===== src/rtl/regfile_wb_arbiter.sv =====
// Write-back arbiter: two producers share the register-file write port, loads win by default,
// and an aging counter forces the ALU path through. Optional macro: WB_ZERO_REG_SUPPRESS_EN.
module regfile_wb_arbiter #(
  parameter int DATA_W   = 64,
  parameter int MAX_WAIT = 3
) (
  input  logic              clk,
  input  logic              reset,
  input  logic              r0_valid,
  input  logic [4:0]        r0_addr,
  input  logic [DATA_W-1:0] r0_data,
  output logic              r0_ready,
  input  logic              r1_valid,
  input  logic [4:0]        r1_addr,
  input  logic [DATA_W-1:0] r1_data,
  output logic              r1_ready,
  output logic              wr_en,
  output logic [4:0]        wr_addr,
  output logic [DATA_W-1:0] wr_data,
  output logic              force_active
);

  logic [3:0]        wait_cnt;
  logic              force0;
  logic              acc0;
  logic              acc1;
  logic [4:0]        win_addr;
  logic [DATA_W-1:0] win_data;
  logic              win_we;

  assign force0       = (wait_cnt == 4'(MAX_WAIT));
  assign force_active = force0;

  assign r1_ready = !reset && !force0;
  assign r0_ready = !reset && (force0 || !r1_valid);

  // The ready terms are mutually exclusive whenever r1 is valid, so at most one accept occurs.
  assign acc1 = r1_valid && r1_ready;
  assign acc0 = r0_valid && r0_ready && !acc1;

  always_comb begin
    win_addr = r0_addr;
    win_data = r0_data;
    if (acc1) begin
      win_addr = r1_addr;
      win_data = r1_data;
    end
  end

`ifdef WB_ZERO_REG_SUPPRESS_EN
  // Address 31 is the hard-wired zero register: accept the write but never strobe the decoder.
  assign win_we = (win_addr != 5'd31);
`else
  assign win_we = 1'b1;
`endif

  always_ff @(posedge clk) begin
    if (reset) begin
      wait_cnt <= '0;
    end else if (!r0_valid || acc0) begin
      wait_cnt <= '0;
    end else if (!force0) begin
      wait_cnt <= wait_cnt + 4'd1;
    end
  end

  always_ff @(posedge clk) begin
    if (reset) begin
      wr_en   <= 1'b0;
      wr_addr <= '0;
      wr_data <= '0;
    end else if (acc0 || acc1) begin
      wr_en   <= win_we;
      wr_addr <= win_addr;
      wr_data <= win_data;
    end else begin
      wr_en   <= 1'b0;
    end
  end

endmodule


===== config.mk =====
export PLATFORM = asap7
export DESIGN_NAME = regfile_wb_arbiter
export DESIGN_NICKNAME = d
export VERILOG_FILES = /design/src/rtl/regfile_wb_arbiter.sv
export SDC_FILE = /design/constraint.sdc
export NUM_CORES = 1
export LEC_CHECK = 0
export ABC_AREA = 1
export BUFFER_PORTS_ARGS = -buffer_cell BUFx4_ASAP7_75t_R
export CORE_MARGIN = 1.2
export CORE_UTILIZATION = 38
export CORNER = WC
export DETAILED_ROUTE_END_ITERATION = 16
export GPL_TIMING_DRIVEN = 0
export PLACE_DENSITY = 0.72
export RECOVER_POWER = 50
export SETUP_SLACK_MARGIN = 5.0
export SLEW_MARGIN = 25
export SYNTH_ARGS = -nofsm -noshare
export SYNTH_HDL_FRONTEND = slang
export SYNTH_SLANG_ARGS = --single-unit

===== constraint.sdc =====
# times in ps, capacitances in fF
create_clock -name clk -period 490 [get_ports clk]
set_input_delay 73.5 -clock clk [delete_from_list [all_inputs] [get_ports clk]]
set_output_delay 73.5 -clock clk [all_outputs]
set_load 0.5 [all_outputs]

# Yosys cells after proc, flatten, opt, wreduce, memory -nomap -nowiden
# Cells that the tools add are included.
[classes]
add_sub_neg = 1
eq_ne = 1
mux = 3
n_reduce_logical = 14
[op_table]
columns = ["cell", "n"]
rows = [
  ["64-bit 2-to-1 mux", 1],
  ["1-bit logical AND", 5],
  ["1-bit zero test", 5],
  ["5-bit 2-to-1 mux", 1],
  ["4-bit by 1-bit adder with 4-bit output (second input constant)", 1],
  ["4-bit by 2-bit == test with 1-bit output (second input constant)", 1],
  ["1-bit logical OR", 3],
  ["2-bit OR reduction", 1],
  ["1-bit 2-to-1 mux", 1],
]
[totals]
register_bits = 74

# Longest topological paths before layout
# Gate-level depths: netlist of the first run.
[logic_depth]
word_depth = 8
mapped_depth = 9
ltp_nobuf = 7

# Worst setup path before layout of the first run
# No wires, ideal clock.
[synth_path]
path_type = "reg2reg"
startpoint = "reg wait_cnt[3]"
endpoint = "reg wr_data[21]"
arrival_ps = 363.2
required_ps = 460.0
path_slack_ps = 96.8
stages_incl_launch_ff = 8
path_buffers = 1
synth_period_minus_slack_ps = 393.2
cell_sequence = "DFFHQNx1 > NAND2x2 > INVx1 > AOI21x1 > NOR2x1 > BUFx2 > AO21x1 > NOR2x1"
[synth_between]
elab_chain_len = 7
[synth_lines]
columns = ["item", "line", "text"]
rows = [
  ["start: declaration", "23", "logic [3:0] wait_cnt;"],
  ["start signal: assignment", "63", "wait_cnt <= wait_cnt + 4'd1;"],
  ["4-bit by 2-bit == test with 1-bit output *", "31", "assign force0 = (wait_cnt == 4'(MAX_WAIT));"],
  ["1-bit zero test", "n/a", ""],
  ["1-bit logical AND", "34", "assign r1_ready = !reset && !force0;"],
  ["1-bit logical AND", "38", "assign acc1 = r1_valid && r1_ready;"],
  ["1-bit zero test", "39", "assign acc0 = r0_valid && r0_ready && !acc1;"],
  ["1-bit logical AND", "39", ""],
  ["1-bit logical OR", "72", "end else if (acc0 || acc1) begin"],
  ["end signal: assignment", "75", "wr_data <= win_data;"],
  ["end: declaration", "19", "output logic [DATA_W-1:0] wr_data,"],
]
# Mark *: on every way between the ends. The rest lies on a longest branch, timed or not.
# A chain may end at the register's enable or synchronous reset.

# Final worst setup path of the first run
[layout_path]
startpoint = "in reset"
endpoint = "out r1_ready"
[layout_between]
elab_chain_len = 2
[layout_lines]
columns = ["item", "line", "text"]
rows = [
  ["start: declaration", "8", "input logic reset,"],
  ["1-bit zero test", "34", ""],
  ["1-bit logical AND", "34", ""],
  ["end: declaration", "16", "output logic r1_ready,"],
]
# No other way between the ends.

==> results of run 1 <==
logic make-up after synthesis:
family                    after synthesis  synth area share [%]
DFF                                    74                 31.63
xor gates and xnor gates                2                0.4702
AOI/OAI and AO/OA                     174                 28.70
buffers and inverters                 196                 14.75
and+or+nand+nor                       190                 24.45
timing repair:
| item | in CTS | in global routing |
|---|---|---|
| setup buffers | 1 | 1 |
| pin swaps | 1 | 0 |
| endpoints found under the setup margin | 1 | 1 |
| gates resized for setup | 1 | 0 |
| gates cloned | 0 | 0 |
cells in the mapped netlist (all sizes together):
library cell | number | area share, %
NOR2 | 38 | 4.9
BUF | 43 | 4.9
INV | 153 | 9.8
AOI21 | 70 | 12
OA21 | 1 | 0.15
OAI21 | 3 | 0.51
OR2 | 31 | 4.0
AO21 | 62 | 8.0
AND2 | 2 | 0.26
DFFHQN | 74 | 32
AND3 | 1 | 0.13
OAI22 | 38 | 8.1
XOR2 | 2 | 0.47
NAND2 | 118 | 15
worst max path at each step:
stage | end | startpoint | slack (ps)
4_1_cts | r1_ready | reset | 16
3_3_place_gp | r1_ready | reset | 17
2_1_floorplan | wr_data[21] | wait_cnt[3] | 97
3_5_place_dp | r1_ready | reset | 17
6_report | r1_ready | reset | 26
5_1_grt | r1_ready | reset | 5
registers in the layout, summed over array words and instances (netlist names):
register  cells
wait_cnt      4
wr_addr       5
wr_data      64
wr_en         1
through the flow:
stage,total power [mW],setup WS (ps),util [%]
after floorplan,0.2292,96.76,-
after global placement,0.2798,17.25,52.66
after detailed placement,0.2802,17.00,52.66
after CTS,0.3811,16.18,53.78
after global routing,0.3913,5.103,53.82
final,0.3772,25.87,53.82
per-layer routing:
| layer | track usage (%) | wire length (um) | vias up |
|---|---|---|---|
| M3 | 14.77 | 709 | 325 |
| M7 | 0 | 0 | - |
| M4 | 3.881 | 185 | 141 |
| M5 | 4.884 | 159 | 2 |
| M2 | 19.03 | 677 | 2730 |
| M6 | 0 | 0 | 0 |
| M1 | - | - | 2381 |
critical path, delay by kind of cell:
family	cells	cell delay, ps
buffers and inverters	5	279
AND/OR/NAND/NOR	1	34
cell usage in the layout (no fill, tap or decap), drive strengths merged:
cell and n:
BUF 271, AOI21 70, OAI22 38, NOR2 38
OAI21 3, AND2 2, AND3 1, NAND2 118
OR2 31, DFFHQN 74, AO21 62, INV 156
OA21 1, XOR2 2
area by class of cell:
| type | count | area, um^2 | area share (%) |
|---|---|---|---|
| timing repair buffer | 216 | 21.99 | 23.15 |
| sequential | 74 | 21.58 | 22.72 |
| inverter | 153 | 6.692 | 7.046 |
| multi-input combinational | 366 | 36.58 | 38.52 |
| clock buffer | 12 | 1.677 | 1.765 |
| clock inverter | 3 | 0.2187 | 0.2303 |
| buffer | 43 | 3.383 | 3.562 |
| tap | 98 | 2.858 | 3.009 |
power by group through the flow:
stage,logic [mW],registers [mW],clock network [mW]
2_1_floorplan,0.0680,0.161,0
3_3_place_gp,0.118,0.162,0
3_5_place_dp,0.119,0.162,0
4_1_cts,0.119,0.156,0.105
5_1_grt,0.125,0.157,0.110
6_report,0.118,0.156,0.103
==> flow_summary.yaml, run 1 <==
finish:
  finalNonFillerCells: 965
  antennaDiodeCount: 0
  layout-drive-gt1-share_pct: 35.87
  syn_to_final_growth_pct: 39.22
  finalNetCount: 1005
  n_fill_cell: 1026
  design_area_um2: 94.97
timing:
  maxSlewHeadroom_pct: 61.97
  fin_crit_ps: 464.1
  tns_ps: 0
  post-route-period-util_pct: 94.72
  rsz0062_at_grt: "no"
  hold-worst-slack_ps: 44.81
  final_max_slew_viol_count: 0
  final-setup-viol-count: 0
  hold_violations: 0
  max_freq_mhz: 2155
  skew_ps: 6.181
  worst_pin_slew_ps: 121.7
grt:
  grt_max_degree: 13
  track_usage_pct: 8.586
  gr-total-overflow: 0
  grt_pass1_wl_mm: 2.697
  grt_pass1_vias: 5458
detailed_routing:
  wl_per_cell_um: 1.795
  vias: 5579
  vias_per_cell: 5.781
  drc_errors: 0
  wl_mm: 1.732
  detail_route.first_pass.iterations: 2
  drtAntennaViolNets: 0
  drtIter0Drc: 50
synth:
  yosysUniqueCellTypes: 17
  synthCells: 636
  synth.ff_latch_count: 74
  synth_warnings: 1
  synth_area_um2: 68.22
  syn_nets: 778
  ys_seq_area_share_pct: 31.63
  avgSynthCellArea_um2: 0.1073
placed_design:
  gp_congestion: 0.5460
  hpwlAfterDp_mm: 1.383
  placed_cells: 948
  port_buffers: 214
  dpl_cell_area_um2: 92.92
setup_path:
  slowest_delay_ps: 80
  cp_common_cell: "BUFx2"
  startpoint_type: "input pin"
  reg2regPathDepth: 9
  cp_slowest_cell: "BUFx2"
  reg2reg_from: "wait_cnt[0]"
  path_class: "in -> out"
  crit_path_max_fanout: 10
  r2r_end: "wr_data[27]"
  arrival_ps: 391
  r2r_slack_ps: 38
  required_ps: 417
  end_kind: "primary output"
  path_cells: "BUFx4, BUFx2, BUFx2, BUFx2, NOR2x1, BUFx4"
cts:
  cts-buffers-inserted: 9
  clk_pin_slew_ps: 37
  postCtsHoldBufs: 0
  clkSinkCount: 74
  cts_buffer_depth: 2
  clkLatencyLatePin_ps: 93
  cts-root-buf: "BUFx4"
  cts_tree: "done"
  htree_levels: 3
hold_path:
  hold_start: "r0_data[40]"
  hold_depth: 5
  holdPathEnd: "wr_data[40]"
  min_path_type: "in -> reg"
floorplanning:
  die_y_um: 15.80
  coreArea_um2: 176.5
  io_pins: 215
  std_cell_rows: 49
  die_w_um: 15.80
  start_util_pct: 38.66
  die_area_um2: 249.6
power:
  ir_drop_mv: 1.635
  p_int_mw: 0.2697
  cellPowerDensity_nw_per_um2: 3972
  clock_power_share_pct: 27.3
  seqPwrFrac_pct: 41.5
  p_leak_nw: 1155
  switchingPower_mw: 0.1064
  comb_power_share_pct: 31.2
  swShare_pct: 28.19
run:
  maxCapViolCount: 0
run_status:
  status: "complete, no violations"
No activity file was read; power rests on OpenSTA's default activity.
==> run 2: changes to the inputs <==
==> constraint.sdc (replaced) <==
# times in ps, capacitances in fF
create_clock -name clk -period 550 [get_ports clk]
set_input_delay 82.5 -clock clk [delete_from_list [all_inputs] [get_ports clk]]
set_output_delay 82.5 -clock clk [all_outputs]
set_load 0.5 [all_outputs]
==> run 2 against run 1 <==
Against the previous run: clock skew is essentially flat; worst hold slack improved by 9.0 ps; setup slack better by 40 ps; critical endpoint unchanged.
==> flow_summary.yaml, run 2 (synthesis gave the netlist of run 1 again) <==
detailed_routing:
  vias_per_cell: 5.783
  wl_m4_um: 190
  dr_wl_m3_um: 703
  drtAntennaViolNets: 0
  wl_m2_um: 675
  drc_errors: 0
  wl_per_cell_um: 1.792
  vias: 5581
  wl_mm: 1.729
  detail_route.first_pass.iterations: 2
  drtIter0Drc: 43
power:
  comb_power_share_pct: 31.2
  ir_drop_mv: 1.457
  p_int_mw: 0.2404
  clock_power_share_pct: 27.3
  swShare_pct: 28.19
  seqPwrFrac_pct: 41.4
  p_leak_nw: 1154
  cellPowerDensity_nw_per_um2: 3541
  switchingPower_mw: 0.09480
finish:
  layout-drive-gt1-share_pct: 35.87
  mostFrequentLayoutCell: "BUFx4"
  largest_register_ffs: 64
  top_register: "wr_data"
  finalNetCount: 1005
  seq_area_um2: 21.58
  largestRegisters: "wr_data: 64 flops, wr_addr: 5 flops, wait_cnt: 4 flops"
  final_cell_mix: "BUFx4 (223), INVx1 (153), NAND2x1 (117), DFFHQNx1 (74), AOI21x1 (70)"
  syn_to_final_growth_pct: 39.22
  antennaDiodeCount: 0
  n_fill_cell: 1022
  multi_input_area_um2: 36.58
setup_path:
  end_kind: "primary output"
  path_class: "in -> out"
  r2r_end: "wr_data[27]"
  arrival_ps: 401
  slowest_delay_ps: 80
  cp_slowest_cell: "BUFx2"
  path_cells: "BUFx4, BUFx2, BUFx2, BUFx2, NOR2x1, BUFx4"
  required_ps: 468
  crit_path_max_fanout: 10
  cp_common_cell: "BUFx2"
  reg2reg_from: "wait_cnt[0]"
  r2r_slack_ps: 98
  startpoint_type: "input pin"
  reg2regPathDepth: 9
floorplanning:
  die_y_um: 15.80
  start_util_pct: 38.66
  die_w_um: 15.80
  die_area_um2: 249.6
  std_cell_rows: 49
  coreArea_um2: 176.5
  io_pins: 215
cts:
  cts_tree: "done"
  cts_buffer_depth: 2
  clkSinkCount: 74
  postCtsHoldBufs: 0
  clk_pin_slew_ps: 37
  cts-root-buf: "BUFx4"
  clkLatencyLatePin_ps: 93
  htree_levels: 3
  cts-buffers-inserted: 9
grt:
  grt_pass1_vias: 5447
  gr-total-overflow: 0
  grt_max_degree: 13
  track_usage_pct: 8.580
  grt_pass1_wl_mm: 2.694
placed_design:
  hpwlAfterDp_mm: 1.383
  gp_congestion: 0.5460
  dp_slack_ps: 59.00
  port_buffers: 214
timing:
  fin_ws_ps: 66.34
  final_max_slew_viol_count: 0
  tns_ps: 0
  final-setup-viol-count: 0
  skew_ps: 6.208
  maxSlewHeadroom_pct: 61.80
  fin_crit_ps: 483.7
  hold_violations: 0
  worst_pin_slew_ps: 122.2
  post-route-period-util_pct: 87.94
  max_freq_mhz: 2068
  rsz0062_at_grt: "no"
run_status:
  status: "complete, no violations"
hold_path:
  hold_start: "r0_data[40]"
  hold_depth: 5
  min_path_type: "in -> reg"
  holdPathEnd: "wr_data[40]"
run:
  maxCapViolCount: 0
run 2: area by class of cell:
class / instances / share of cell area [%]
Clock buffer: 12 / 1.765
Timing Repair Buffer: 216 / 23.15
Clock inverter: 3 / 0.2303
Multi-Input combinational cell: 366 / 38.52
Buffer: 43 / 3.562
Inverter: 153 / 7.046
Tap cell: 98 / 3.009
Sequential cell: 74 / 22.72
run 2: worst max path at each step:
stage           startpoint          end  slack, ps
2_1_floorplan  wait_cnt[3]  wr_data[21]        157
3_3_place_gp         reset     r1_ready         59
3_5_place_dp         reset     r1_ready         59
4_1_cts        wait_cnt[3]     r0_ready          7
5_1_grt              reset     r1_ready         47
6_report             reset     r1_ready         66
run 2: per-stage QoR:
stage               cell area, um^2  hold WS (ps)  power [mW]  std cells  util (%)
global placement              92.92         100.5      0.2494        948     52.66
finish                        94.97         53.84      0.3363        965     53.82
detailed placement            92.92         101.0      0.2498        948     52.66
CTS                           94.81         50.86      0.3395        963     53.73
global route                  94.97         48.38      0.3488        965     53.82
floorplan                     68.22         98.65      0.2043        636         -
run 2: per-layer routing:
metal  part of all wire (%)  track usage [%]  vias to the layer above
M2                       39            19.03                     2721
M1                        -                -                     2381
M5                      9.2            4.884                        2
M6                        0                0                        0
M7                        0                0                        -
M4                       11            3.881                      141
M3                       41            14.75                      336
run 2: repair_timing:
action | CTS | global route
setup endpoints to repair | 0 | 1
setup buffers | 0 | 2
gates resized for setup | 0 | 1
run 2: power by group through the flow:
stage	Sequential, mW	Clock [mW]	Combinational (mW)
3_3_place_gp	0.144	0	0.105
3_5_place_dp	0.144	0	0.106
5_1_grt	0.140	0.0979	0.111
2_1_floorplan	0.144	0	0.0607
6_report	0.139	0.0919	0.105
4_1_cts	0.139	0.0940	0.106
run 2: critical path: cells and delay by family:
kind	cells	cell delay [ps]
buffers and inverters	5	281
and+or+nand+nor	1	34
==> run 3: changes to the inputs <==
--- a/config.mk
+++ b/config.mk
@@ -5,8 +5,8 @@
 export SDC_FILE = /design/constraint.sdc
 export NUM_CORES = 1
 export LEC_CHECK = 0
-export ABC_AREA = 1
 export BUFFER_PORTS_ARGS = -buffer_cell BUFx4_ASAP7_75t_R
+export CORE_ASPECT_RATIO = 0.5
 export CORE_MARGIN = 1.2
 export CORE_UTILIZATION = 38
 export CORNER = WC
==> run 3 against run 2 <==
Against the previous run: cell count shrank 19%; global-route usage barely moved; via count down 5.9%; worst hold slack got worse by 20 ps; power rose by 7.1%; sequential power about the same; sequential share of layout area rose by 0.92 points.
==> flow_summary.yaml, run 3 <==
run_status:
  status: "complete, no violations"
placed_design:
  dpl_cell_area_um2: 88.62
  gp_congestion: 0.5532
  hpwlAfterDp_mm: 1.343
  port_buffers: 212
finish:
  antennaDiodeCount: 0
  largest_register_ffs: 64
  syn_to_final_growth_pct: 40.30
  final_util_pct: 55.63
  largestRegisters: "wr_data: 64 flops, wr_addr: 5 flops, wait_cnt: 4 flops"
  top_register: "wr_data"
  final_cell_mix: "BUFx4 (221), INVx1 (74), DFFHQNx1 (74), OA21x2 (70), NOR2x1 (70)"
  layout-drive-gt1-share_pct: 49.58
  finalNetCount: 853
  mostFrequentLayoutCell: "BUFx4"
  design_area_um2: 91.27
timing:
  tns_ps: 0
  final-setup-viol-count: 0
  post-route-period-util_pct: 94.45
  worst_pin_slew_ps: 93.85
  fin_crit_ps: 519.5
  skew_ps: 5.912
  maxSlewHeadroom_pct: 70.67
  hold-worst-slack_ps: 34.22
  final_max_slew_viol_count: 0
  rsz0062_at_grt: "no"
  max_freq_mhz: 1925
  hold_violations: 0
power:
  p_leak_nw: 1120
  p_total_mw: 0.3601
  cellPowerDensity_nw_per_um2: 3946
  ir_drop_mv: 1.573
synth:
  synth_warnings: 1
  synthArstFlopShare_pct: 0
  synth_common_cells: "DFFHQNx1 (74), INVx1 (74), NOR2x1 (70), OA21x2 (70)"
  ys_seq_area_share_pct: 33.17
  synth.ff_latch_count: 74
  synth_compound_area_share_pct: 32.94
  ys_top_cells_by_area: "DFFHQNx1 (33%), AOI221x1 (22%), OA21x2 (11%)"
  synth_xor_area_share_pct: 0.4931
  synth_area_um2: 65.06
  syn_nets: 630
  yosys.area.top_type_share_pct: 33.17
  synthFlopType: "DFFHQNx1"
  synth_comb_area_leader: "compound AO/OA/AOI/OAI gates"
  yosysUniqueCellTypes: 22
  synth-simple-area-share_pct: 20.44
  synthCells: 488
  avgSynthCellArea_um2: 0.1333
  yosys.area.top_type: "DFFHQNx1"
  synth_fa_ha_area_share_pct: 0
cts:
  post-cts-setup-buffers: 0
  clk_pin_slew_ps: 39
  cts-root-buf: "BUFx4"
  cts_buffer_depth: 2
  cts-resized-gates: 0
  cts-buffers-inserted: 9
  postCtsHoldBufs: 0
  clkSinkCount: 74
  clkLatencyLatePin_ps: 93
  cts_tree: "done"
  htree_levels: 3
hold_path:
  min_path_type: "in -> reg"
detailed_routing:
  drtIter0Drc: 100
  vias_per_cell: 6.716
  drtAntennaViolNets: 0
  detail_route.first_pass.iterations: 3
  wl_per_cell_um: 2.219
  drc_errors: 0
  wl_mm: 1.735
  vias: 5252
setup_path:
  startpoint_type: "flop"
  crit_buf_inv: 3
  crit_path_max_fanout: 10
  path_cells: "NOR2x2, AO21x1, BUFx6f, BUFx12f, AND2x2, BUFx4"
  cp_slowest_cell: "DFFHQNx1"
  end_kind: "primary output"
  required_ps: 468
  slowest_delay_ps: 109
  crit_family: "buffers and inverters"
  path_class: "reg -> out"
  arrival_ps: 437
grt:
  grt_max_degree: 14
  grt_pass1_vias: 5300
  gr-total-overflow: 0
  grt_pass1_wl_mm: 2.643
  track_usage_pct: 8.548
floorplanning:
  coreArea_um2: 164.1
  die_w_um: 20.90
  std_cell_rows: 33
  io_pins: 215
  die_y_um: 11.65
  start_util_pct: 39.65
  die_area_um2: 243.6
run:
  maxCapViolCount: 0
## run 3: changes by cell type in the layout (fill, tap and decap cells not counted), sizes merged, moves of 31 or more
cell / delta
AO21: -61
INV: -80
OAI22: -38
AOI21: -69
AOI221: +69
NOR2: +33
OA21: +69
OR2: -31
NAND2: -48
## run 3: cell type report
cell class,instances,area (um^2)
fillers,853,72.80
multi-input cells,293,35.05
repair buffers,212,21.64
flip-flops and latches,74,21.58
plain buffers,46,4.841
inverters,75,3.295
clock buffers,15,2.843
well taps,66,1.925
clock inverters,1,0.1021
## run 3: metal layers
metal / wire (um) / track usage (%)
M2: 650 / 18.11
M3: 737 / 15.66
M4: 143 / 2.814
M5: 202 / 5.655
M6: 0 / 0
M7: 0 / 0
## run 3: cells by family after synthesis
group | count (synthesis)
buf+inv | 121
flops | 74
compound gates | 141
simple gates | 150
xor+xnor | 2
## run 3: where the power goes
part           internal (mW)  switching, mW
Sequential             0.133        0.00490
Clock                 0.0845         0.0475
Combinational         0.0539         0.0347
## run 3: final timing paths
| kind | endpoint | slack, ps | start | cells past startpoint |
|---|---|---|---|---|
| max | r0_ready | 31 | wait_cnt[0] | 6 |
| max reg2reg | wr_addr[4] | 195 | wait_cnt[0] | 5 |
| min | wr_data[40] | 34 | r1_data[40] | 3 |
| min reg2reg | wr_data[53] | 113 | wr_data[53] | 2 |
## run 3: metrics by stage
stage / cells / setup slack, ps
after global placement: 766 / 139.8
after global routing: 782 / 11.45
after floorplan: 488 / 189.6
final: 782 / 30.54
after CTS: 782 / 24.44
after detailed placement: 766 / 135.2
## run 3: worst min-delay path, stage by stage
cell and delay [ps]:
BUFx4 34, NOR2x1 15, AOI221x1 20
